File: src/rtl/cpu_pkg.sv
// Shared CPU definitions used by the fetch stage: widths, NOP encoding and fetch FSM states.
package cpu_pkg;

  localparam int XLEN       = 32;
  localparam int ILEN_BYTES = 4;

  localparam logic [XLEN-1:0] NOP_INST = 32'h0000_0013;

  typedef enum logic [1:0] {
    FS_REQ,
    FS_WAIT,
    FS_HOLD
  } fetch_state_t;

endpackage

File: src/rtl/fetch_unit_if.sv
// Fetch-stage bus: PC/redirect in, imem request/response, decode handshake, next-PC enable.
// if_exc exists only when FETCH_MISALIGN_CHECK_EN is defined.
interface fetch_unit_if;
  import cpu_pkg::*;

  logic [XLEN-1:0] pc;
  logic            redirect;
  logic            imem_req;
  logic [XLEN-1:0] imem_addr;
  logic            imem_ready;
  logic            imem_rvalid;
  logic [XLEN-1:0] imem_rdata;
  logic            if_valid;
  logic [XLEN-1:0] if_pc;
  logic [XLEN-1:0] if_inst;
  logic            id_ready;
  logic            pc_we;
`ifdef FETCH_MISALIGN_CHECK_EN
  logic            if_exc;
`endif

  modport master (
`ifdef FETCH_MISALIGN_CHECK_EN
    output if_exc,
`endif
    input  pc, redirect, imem_ready, imem_rvalid, imem_rdata, id_ready,
    output imem_req, imem_addr, if_valid, if_pc, if_inst, pc_we
  );

  modport slave (
`ifdef FETCH_MISALIGN_CHECK_EN
    input  if_exc,
`endif
    output pc, redirect, imem_ready, imem_rvalid, imem_rdata, id_ready,
    input  imem_req, imem_addr, if_valid, if_pc, if_inst, pc_we
  );

endinterface

File: src/rtl/fetch_unit.sv
// Single-outstanding instruction fetch stage between the PC register and decode.
// FETCH_MISALIGN_CHECK_EN: misaligned PCs skip the memory and present an exception to decode.
module fetch_unit
  import cpu_pkg::*;
(
  input logic          clk,
  input logic          rst,
  fetch_unit_if.master bus
);

`ifdef NOP_ON_RESET
  localparam logic [XLEN-1:0] RST_INST = NOP_INST;
`else
  localparam logic [XLEN-1:0] RST_INST = '0;
`endif

  fetch_state_t    state;
  logic            discard;
  logic            addr_held;
  logic [XLEN-1:0] addr_hold;
  logic [XLEN-1:0] req_addr;
  logic            misalign;
  logic            valid_q;
  logic            exc_q;
  logic [XLEN-1:0] pc_q;
  logic [XLEN-1:0] inst_q;

  // A pending request keeps its address even if the PC register moves underneath it.
  assign req_addr = addr_held ? addr_hold : bus.pc;

`ifdef FETCH_MISALIGN_CHECK_EN
  assign misalign   = (bus.pc[1:0] != 2'b00) && !addr_held;
  assign bus.if_exc = exc_q;
`else
  assign misalign   = 1'b0;
`endif

  assign bus.imem_req  = (state == FS_REQ) && !misalign;
  assign bus.imem_addr = req_addr;
  assign bus.if_valid  = valid_q;
  assign bus.if_pc     = pc_q;
  assign bus.if_inst   = inst_q;
  assign bus.pc_we     = (state == FS_HOLD) && bus.id_ready && !bus.redirect && !exc_q;

  always_ff @(posedge clk or posedge rst) begin
    if (rst) begin
      state     <= FS_REQ;
      discard   <= 1'b0;
      addr_held <= 1'b0;
      addr_hold <= '0;
      valid_q   <= 1'b0;
      exc_q     <= 1'b0;
      pc_q      <= '0;
      inst_q    <= RST_INST;
    end else begin
      case (state)
        FS_REQ: begin
          if (misalign) begin
            // A redirect means this PC is already stale; wait for the target instead.
            if (!bus.redirect) begin
              valid_q <= 1'b1;
              exc_q   <= 1'b1;
              pc_q    <= bus.pc;
              inst_q  <= '0;
              state   <= FS_HOLD;
            end
          end else if (bus.imem_ready) begin
            pc_q      <= req_addr;
            discard   <= bus.redirect || addr_held;
            addr_held <= 1'b0;
            state     <= FS_WAIT;
          end else if (bus.redirect && !addr_held) begin
            addr_held <= 1'b1;
            addr_hold <= bus.pc;
          end
        end
        FS_WAIT: begin
          if (bus.imem_rvalid) begin
            if (discard || bus.redirect) begin
              discard <= 1'b0;
              state   <= FS_REQ;
            end else begin
              inst_q  <= bus.imem_rdata;
              valid_q <= 1'b1;
              state   <= FS_HOLD;
            end
          end else if (bus.redirect) begin
            discard <= 1'b1;
          end
        end
        FS_HOLD: begin
          if (bus.redirect || bus.id_ready) begin
            valid_q <= 1'b0;
            exc_q   <= 1'b0;
            state   <= FS_REQ;
          end
        end
        default: state <= FS_REQ;
      endcase
    end
  end

  // Read data is only meaningful while a request is outstanding.
  a_rvalid_in_wait: assert property (@(posedge clk) disable iff (rst)
    bus.imem_rvalid |-> (state == FS_WAIT));

endmodule

File: src/flat_wrapper.sv
// flat-port wrapper written by rule: the top's interface ports become plain ports
module fetch_unit_flat import cpu_pkg::*;
  (clk, rst, bus_pc, bus_redirect, bus_imem_ready, bus_imem_rvalid, bus_imem_rdata, bus_id_ready, bus_imem_req, bus_imem_addr, bus_if_valid, bus_if_pc, bus_if_inst, bus_pc_we);
  fetch_unit_if bus_i ();
  input logic clk;
  input logic rst;
  input wire logic [$bits(bus_i.pc)-1:0] bus_pc;
  input wire logic [$bits(bus_i.redirect)-1:0] bus_redirect;
  input wire logic [$bits(bus_i.imem_ready)-1:0] bus_imem_ready;
  input wire logic [$bits(bus_i.imem_rvalid)-1:0] bus_imem_rvalid;
  input wire logic [$bits(bus_i.imem_rdata)-1:0] bus_imem_rdata;
  input wire logic [$bits(bus_i.id_ready)-1:0] bus_id_ready;
  output wire logic [$bits(bus_i.imem_req)-1:0] bus_imem_req;
  output wire logic [$bits(bus_i.imem_addr)-1:0] bus_imem_addr;
  output wire logic [$bits(bus_i.if_valid)-1:0] bus_if_valid;
  output wire logic [$bits(bus_i.if_pc)-1:0] bus_if_pc;
  output wire logic [$bits(bus_i.if_inst)-1:0] bus_if_inst;
  output wire logic [$bits(bus_i.pc_we)-1:0] bus_pc_we;
  assign bus_i.pc = bus_pc;
  assign bus_i.redirect = bus_redirect;
  assign bus_i.imem_ready = bus_imem_ready;
  assign bus_i.imem_rvalid = bus_imem_rvalid;
  assign bus_i.imem_rdata = bus_imem_rdata;
  assign bus_i.id_ready = bus_id_ready;
  assign bus_imem_req = bus_i.imem_req;
  assign bus_imem_addr = bus_i.imem_addr;
  assign bus_if_valid = bus_i.if_valid;
  assign bus_if_pc = bus_i.if_pc;
  assign bus_if_inst = bus_i.if_inst;
  assign bus_pc_we = bus_i.pc_we;
  fetch_unit u_core (.clk(clk), .rst(rst), .bus(bus_i));
endmodule
File: config.mk
export PLATFORM = ihp-sg13g2
export DESIGN_NAME = fetch_unit_flat
export DESIGN_NICKNAME = d
export VERILOG_FILES = /design/src/rtl/cpu_pkg.sv /design/src/rtl/fetch_unit_if.sv /design/src/rtl/fetch_unit.sv /design/src/flat_wrapper.sv
export SDC_FILE = /design/constraint.sdc
export NUM_CORES = 1
export LEC_CHECK = 0
export BUFFER_PORTS_ARGS = -buffer_cell sg13g2_buf_4
export CORE_MARGIN = 30
export CORE_UTILIZATION = 54
export DETAILED_ROUTE_END_ITERATION = 8
export GPL_TIMING_DRIVEN = 1
export PLACE_DENSITY_LB_ADDON = 0.3
export SYNTH_ARGS = -nofsm -noshare
export SYNTH_HDL_FRONTEND = slang
export SYNTH_SLANG_ARGS = --single-unit
File: constraint.sdc
create_clock -name clk -period 4.2 [get_ports clk]
set_input_delay 0.84 -clock clk [delete_from_list [all_inputs] [get_ports clk]]
set_output_delay 0.84 -clock clk [all_outputs]
set_load 0.01 [all_outputs]
==> flow_metrics.tcl, run 1 <==
set metrics [dict create \
    status "finished, violations left" \
    violations "max-fanout violations" \
    grt-ovfl-total 0 \
    criticalPathCategory "reg -> out" \
    n_tap_cell 0 \
    max_slew_margin 0.900 \
    grt_max_degree 17 \
    ys_seq_elements 101 \
    cts_resized 0 \
    r2r_cells 8 \
    grt_pass1_wl_um 26400 \
    path_delay_family "buffers and inverters" \
    dpl_worst_slack_ns 2.05 \
    area_growth_pct 34.9 \
    total_leakage_power_nw 322 \
    post-cts-setup-buffer-count 0 \
    yosysSeqAreaShare 0.627 \
    fmax_ghz 0.410 \
    rsz0062_at_grt "false" \
    fin_setup_tns_ns 0 \
    drc_errors 0 \
    final-hold-violation-count 0 \
    clock_latency_ns 0.34 \
    drv_fanout 1 \
    dr.pass1.iters 5 \
    ios 169 \
    hold_buffers 0 \
    ys_top_cells_by_area "dfrbpq_1 63%, mux2_1 29%, buf_8 2.4%, buf_16 1.7%, mux2_2 1.0%" \
    tightest_slew_ns 0.251 \
    dieArea_um2 32700 \
    start_util 0.559 \
    critPathMaxStageDelay_ns 0.30 \
    finalWorstSetupSlack_ns 1.76 \
    drv_slew 0 \
    power_density_nw_per_um2 369 \
    die_width_um 181 \
    cts_buffer_depth 2 \
    rows 31 \
    root_buffer "buf_4" \
    path_depth 5 \
    crit_slowest_cell "dfrbpq_1" \
    holdPathStages 2 \
    num-nets-final 546 \
    hold_path_class "reg -> reg" \
    syn_inst 272 \
    cp_common_cell "buf_1" \
    cts_made_buffers 17 \
    antenna_found_initial 0 \
    synth_area_per_cell_um2 29.0 \
    skew_ns 0.00527 \
    ant_nets 0 \
    synth_top_area_cell "dfrbpq_1" \
    cp-start-kind "register" \
    crit_fanout 8 \
    htree_levels 4 \
    fp.coreArea_um2 14100 \
    n_antenna_cell 0 \
    path_buf_inv 4 \
    grt_pass1_vias 3292 \
    cts.sinks 101 \
    totalWireLength_um 18200 \
    clk_pin_slew_worst_paths_ns 0.03 \
    endpoint_kind "output port" \
    p_total_mw 3.92 \
    netlist_area_um2 7890 \
    routabilityCongestion 0.582 \
    maxCapViolCount 0 \
    fillCellCount 546 \
    die_y_um 181 \
    ys_types 20 \
    synth_nets 342 \
    cts_tree "done" \
    fin_crit_sh 0.581 \
    crit_chain "buf_1 -> buf_1 -> buf_1 -> mux2_1 -> buf_4" \
    vias 2827 \
    worst_ep_required_time_ns 3.36 \
    layout-drive-gt1-share 0.392 \
    ir_drop_mv 4.24 \
    via_per_inst 5.83 \
    setup_viol 0 \
    post-route-min-period_ns 2.44 \
    port-buffer-count 168 \
    yosys_warnings 1 \
    grt.total_usage 0.0738 \
    yosysTopAreaCellShare 0.627 \
    dp_hpwl_um 15500 \
    drt_iter0_markers 90 \
    arrival_ns 1.60 \
    routedWlPerCell_um 37.5 \
]
[power breakdown]
group	total (mW)	switching, mW	internal, mW
combinational	1.27	0.458	0.809
clock	0.525	0.230	0.295
sequential	2.13	0.183	1.95
total	3.92	0.870	3.05
[cell usage in the layout (no fill, tap or decap), drive strengths merged]
master  instances
buf           218
nand2           2
a21oi           1
nand3           1
nor3            1
or3             1
inv            16
o21ai           4
mux2          129
a221oi          1
or2             2
and2            1
nand2b          2
nor2            5
dfrbpq        101
[registers in the layout, summed over array words and instances, names as in the netlist]
register and cells:
u_core.discard 1, u_core.addr_hold 32, u_core.bus.if_inst 32, u_core.bus.if_pc 32, u_core.bus.if_valid 1, u_core.state 2
u_core.addr_held 1
[cells by family after synthesis]
family,after synthesis,share of synthesized area
buffers and inverters,21,0.0511
DFF,101,0.627
and+or+nand+nor,15,0.0166
AOI/OAI and AO/OA,6,0.00759
muxes,129,0.298
[area by class of cell]
cell class	count	area, um2	area share
flip-flops and latches	101	4950	0.465
repair buffers	201	2680	0.252
multi-input cells	150	2540	0.238
clock buffers	17	392	0.0368
clock inverters	11	59.9	0.00563
inverters	5	27.2	0.00256
[per-stage QoR]
stage	instance area [um2]	hold slack (ns)	utilization	instances
after floorplan	7890	0.291	-	272
after global placement	10200	0.304	0.722	457
after detailed placement	10200	0.300	0.722	457
after CTS	10600	0.310	0.754	485
after global routing	10600	0.327	0.754	485
final	10600	0.311	0.754	485
[metal layers]
metal / routed length, um / up-vias / track usage
Metal1: - / 1464 / -
Metal2: 9650 / 1342 / 0.177
Metal3: 8470 / 21 / 0.124
Metal4: 74 / 0 / 0
Metal5: 0 / - / 0
[synthesized netlist by cell type, drive strengths merged]
cell type,count
a21oi,1
a221oi,1
and2,1
buf,16
dfrbpq,101
inv,5
mux2,129
nand2,2
nand2b,2
nand3,1
nor2,5
nor3,1
o21ai,4
or2,2
or3,1
[worst paths after layout]
check,endpoint,startpoint,slack [ns]
min in group asynchronous,u_core.bus.if_inst[14],rst,0.87
setup reg to reg,u_core.addr_hold[25],u_core.addr_held,2.22
setup / recovery,bus_imem_addr[4],u_core.addr_held,1.76
hold reg to reg,u_core.bus.if_valid,u_core.bus.if_valid,0.31
max in group asynchronous,u_core.addr_hold[25],rst,2.57
hold / removal,u_core.bus.if_valid,u_core.bus.if_valid,0.31
[worst reg2reg max path: cells and delay by family, from the launching register on]
kind	cells	stage delay, ns
and+or+nand+nor	2	0.18
buffers and inverters	5	1.17
DFF	1	0.30
muxes	1	0.22
(Power assumes the default switching activity.)
==> run 2, diff against run 1 <==
Settings changed: CORE_UTILIZATION 54 to 50.
Clock period 4.2 ns to 2.4 ns, I/O delays scaled along.
==> run 2 against run 1 <==
Effect of this change: the run still ends with max-fanout violations unresolved; routed wire length shrank 3.6%; flip-flop and latch count unchanged; clock skew down 0.0024 ns; final cell count increased by 1.0%; sequential share of layout area is 0.20 points lower; critical path type unchanged; critical endpoint is now bus_imem_addr[15].
==> flow_metrics.tcl, run 2 (synthesis gave the netlist of run 1 again) <==
set metrics [dict create \
    status "finished, violations left" \
    violations "max-fanout violations" \
    root_buffer "buf_4" \
    reg2reg_setup_slack_ns 0.94 \
    cts_buffer_depth 2 \
    n_antenna_cell 0 \
    total_leakage_power_nw 412 \
    cts_tree "done" \
    fmax_ghz 0.530 \
    die_y_um 186 \
    clock_latency_ns 0.33 \
    final-hold-violation-count 0 \
    grt-ovfl-total 0 \
    vias 2756 \
    clk_pin_slew_worst_paths_ns 0.04 \
    cp-start-kind "register" \
    start_util 0.505 \
    area_growth_pct 35.5 \
    p_total_mw 6.84 \
    dp_hpwl_um 14900 \
    routabilityCongestion 0.566 \
    rows 33 \
    hold_buffers 0 \
    setup_viol 0 \
    antenna_found_initial 0 \
    grt_max_degree 17 \
    endpoint_kind "output port" \
    drv_fanout 1 \
    cts_resized 0 \
    num-nets-final 551 \
    holdPathStages 2 \
    finalNonFillerCells 490 \
    min-delay-start "u_core.bus.if_valid" \
    dieArea_um2 34500 \
    die_width_um 186 \
    hold_path_class "reg -> reg" \
    ios 169 \
    criticalPathCategory "reg -> out" \
    cts_made_buffers 17 \
    worstSetupStartpoint "u_core.addr_held" \
    place_inst 462 \
    arrival_ns 1.41 \
    ir_drop_mv 12.1 \
    fp.coreArea_um2 15600 \
    drv_slew 0 \
    maxCapViolCount 0 \
    mostFrequentLayoutCell "buf_4" \
    grt_pass1_wl_um 24900 \
    via_per_inst 5.62 \
    max_slew_margin 0.837 \
    grt.total_usage 0.0678 \
    fin_setup_tns_ns 0 \
    dr.pass1.iters 4 \
    totalWireLength_um 17500 \
    tightest_slew_ns 0.409 \
    fillCellCount 670 \
    skew_ns 0.00287 \
    drt_iter0_markers 117 \
    crit_chain "buf_1 -> buf_1 -> mux2_1 -> buf_4" \
    routedWlPerCell_um 35.8 \
    drc_errors 0 \
    rsz0062_at_grt "false" \
    cts.sinks 101 \
    final_cell_mix "169 x buf_4, 125 x mux2_1, 101 x dfrbpq_1" \
    whs_ns 0.306 \
    power_density_nw_per_um2 640 \
    regToRegStartpoint "u_core.addr_held" \
    post-route-min-period_ns 1.89 \
    n_tap_cell 0 \
    crit_fanout 8 \
    crit_slowest_cell "dfrbpq_1" \
    fin_crit_sh 0.786 \
    r2r_cells 5 \
    layout-drive-gt1-share 0.400 \
    worst_ep_required_time_ns 1.92 \
    ant_nets 0 \
    port-buffer-count 168 \
    cp_common_cell "buf_1" \
    post-cts-setup-buffer-count 0 \
    grt_pass1_vias 3155 \
    critPathMaxStageDelay_ns 0.29 \
    htree_levels 4 \
]
run 2: changes by cell type in the layout (fill, tap and decap cells not counted), sizes merged:
cell / delta
buf: +5
run 2: routing by layer:
metal	track usage	vias to the layer above	wire, um
Metal5	0	-	0
Metal2	0.175	1271	10000
Metal1	-	1471	-
Metal3	0.104	14	7410
Metal4	0	0	105
run 2: area by class of cell:
| cell class | count | area [um2] | area share |
|---|---|---|---|
| multi-input combinational | 150 | 2540 | 0.237 |
| inverter | 5 | 29.0 | 0.00272 |
| timing repair buffer | 206 | 2720 | 0.255 |
| sequential | 101 | 4950 | 0.463 |
| clock buffer | 17 | 392 | 0.0367 |
| clock inverter | 11 | 59.9 | 0.00560 |
run 2: final timing paths:
path | endpoint
max in group asynchronous | u_core.addr_hold[24]
min in group asynchronous | u_core.bus.if_pc[6]
max reg2reg | u_core.addr_hold[14]
min | u_core.bus.if_valid
max | bus_imem_addr[15]
min reg2reg | u_core.bus.if_valid
run 2: power by group:
part / total [mW] / internal (mW) / switching, mW
registers: 3.71 / 3.41 / 0.301
logic: 2.21 / 1.42 / 0.787
clock network: 0.922 / 0.516 / 0.405
total: 6.84 / 5.35 / 1.49
run 2: worst max-delay path, delay by kind of cell (launching register included):
kind	cells	cell delay, ns
buffers and inverters	3	0.56
DFF	1	0.29
muxes	1	0.23
run 2: per-stage QoR:
stage | util | worst slack (ns) | cell area (um2)
2_1_floorplan | - | 0.829 | 7890
3_3_place_gp | 0.655 | 0.777 | 10200
3_5_place_dp | 0.655 | 0.714 | 10200
4_1_cts | 0.684 | 0.488 | 10700
5_1_grt | 0.684 | 0.406 | 10700
6_report | 0.684 | 0.513 | 10700
==> run 3, diff against run 2 <==
Settings changed: CORE_UTILIZATION 50 to 46.
Clock period 2.4 ns to 1.6 ns, I/O delays scaled along.
==> run 3 against run 2 <==
Effect of this change: the flow still finishes with violations (max-fanout violations); setup slack worse by 0.38 ns; largest power group unchanged; flip-flop and latch count stayed put; clock skew hardly changed; final cell count is 0.20% lower; global-route usage is 0.39 points lower; count of clock-buffer cells in the layout stayed put.
==> flow_metrics.tcl, run 3 (synthesis gave the netlist of run 1 again) <==
set metrics [dict create \
    hold_path_class "in -> reg" \
    power_density_nw_per_um2 960 \
    grt-ovfl-total 0 \
    regToRegStartpoint "u_core.addr_held" \
    worst_ep_required_time_ns 1.28 \
    vias 2773 \
    via_per_inst 5.67 \
    drv_fanout 1 \
    r2r_end "u_core.addr_hold[11]" \
    p_clk_frac 0.134 \
    layout-drive-gt1-share 0.415 \
    dieArea_um2 36500 \
    cts.sinks 101 \
    antenna_found_initial 0 \
    die_width_um 191 \
    grt.total_usage 0.0639 \
    combPwrFrac 0.325 \
    die_y_um 191 \
    fillCellCount 753 \
    ir_drop_mv 8.40 \
    routabilityCongestion 0.594 \
    rsz0062_at_grt "false" \
    r2r_cells 5 \
    p_int_mw 8.07 \
    multiInputGateArea_um2 2540 \
    totalWireLength_um 17500 \
    tightest_slew_ns 0.250 \
    grt_max_degree 17 \
    endpoint_kind "output port" \
    cts_made_buffers 17 \
    num-nets-final 550 \
    port-buffer-count 168 \
    wl_metal3_um 9030 \
    criticalPathCategory "reg -> out" \
    violations "max-fanout violations" \
    clock_latency_ns 0.33 \
    mostFrequentLayoutCell "buf_4" \
    hold_buffers 0 \
    root_buffer "buf_4" \
    dp_hpwl_um 14800 \
    fmax_ghz 0.682 \
    crit_fanout 8 \
    drt-metal2-wl_um 8500 \
    n_antenna_cell 0 \
    routedWlPerCell_um 35.9 \
    drc_errors 0 \
    rows 34 \
    wl_metal4_um 11 \
    post-route-min-period_ns 1.47 \
    total_leakage_power_nw 483 \
    setup_viol 0 \
    grt_pass1_wl_um 25100 \
    ios 169 \
    whs_ns 0.155 \
    drv_slew 0 \
    p_switching_mw 2.25 \
    maxCapViolCount 0 \
    drt_iter0_markers 83 \
    critPathCapture "bus_imem_addr[21]" \
    skew_ns 0.00312 \
    cts_buffer_depth 2 \
    n_tap_cell 0 \
    post-cts-setup-buffer-count 0 \
    fp.coreArea_um2 16800 \
    cp-start-kind "register" \
    pwr-share-seq 0.540 \
    area_growth_pct 36.2 \
    start_util 0.470 \
    final_cell_mix "172 x buf_4, 125 x mux2_1, 100 x dfrbpq_1" \
    dr.pass1.iters 4 \
    status "finished, violations left" \
    arrival_ns 1.15 \
    reg2reg_setup_slack_ns 0.44 \
    regArea_um2 4950 \
    grt_pass1_vias 3203 \
    clk_pin_slew_worst_paths_ns 0.04 \
    ant_nets 0 \
    fin_crit_sh 0.917 \
    fin_setup_tns_ns 0 \
    max_slew_margin 0.900 \
    switching_share 0.218 \
    cts_tree "done" \
    final-hold-violation-count 0 \
    worstSetupStartpoint "u_core.addr_held" \
    htree_levels 4 \
]
-- run 3: changes by cell type in the layout (fill, tap and decap cells not counted) --
cell and change:
buf_1 -7, buf_4 +3, buf_8 +2, buf_2 +1, dfrbpq_1 -1, dfrbpq_2 +1
-- run 3: metrics by stage --
stage	area [um2]	power, mW	setup slack (ns)	util	std cells
3_3_place_gp	10300	8.96	0.342	0.612	461
4_1_cts	10700	10.5	0.0392	0.639	489
2_1_floorplan	7890	7.18	0.189	-	272
5_1_grt	10700	10.8	0.0360	0.640	489
6_report	10700	10.3	0.133	0.640	489
3_5_place_dp	10300	9.03	0.296	0.612	461
-- run 3: final cells by class --
| class | count | area share |
|---|---|---|
| sequential | 101 | 0.461 |
| timing repair buffer | 205 | 0.258 |
| multi-input combinational | 150 | 0.236 |
| clock buffer | 17 | 0.0365 |
| clock inverter | 11 | 0.00557 |
| inverter | 5 | 0.00270 |
-- run 3: repair_timing --
action,CTS,global route
setup endpoints to repair,13,9
gates resized for setup,1,2
cloned,0,0
-- run 3: layer usage --
layer   part of all wire  up-vias  track usage
Metal5                 0        -            0
Metal3              0.51        6        0.118
Metal2              0.48     1288        0.139
Metal4           0.00063        0            0
Metal1                 -     1479            -
-- run 3: power by group through the flow --
stage | Sequential [mW] | Clock [mW] | Combinational, mW
after CTS | 5.59 | 1.43 | 3.44
after floorplan | 5.63 | 0 | 1.55
final | 5.57 | 1.38 | 3.36
after detailed placement | 5.60 | 0 | 3.43
after global routing | 5.68 | 1.51 | 3.62
after global placement | 5.59 | 0 | 3.37
-- run 3: worst min-delay path by stage --
| stage | from | endpoint | cells past startpoint |
|---|---|---|---|
| global placement | u_core.bus.if_valid | u_core.bus.if_valid | 2 |
| global route | bus_id_ready | u_core.state[1] | 2 |
| CTS | bus_id_ready | u_core.state[1] | 2 |
| finish | bus_id_ready | u_core.state[1] | 2 |
| floorplan | u_core.state[1] | u_core.state[0] | 1 |
| detailed placement | u_core.bus.if_valid | u_core.bus.if_valid | 2 |
-- run 3: worst max-delay path, stage by stage, from the launching register on --
cell and delay, ns:
dfrbpq_2 0.26, buf_1 0.24, mux2_1 0.23, buf_4 0.09
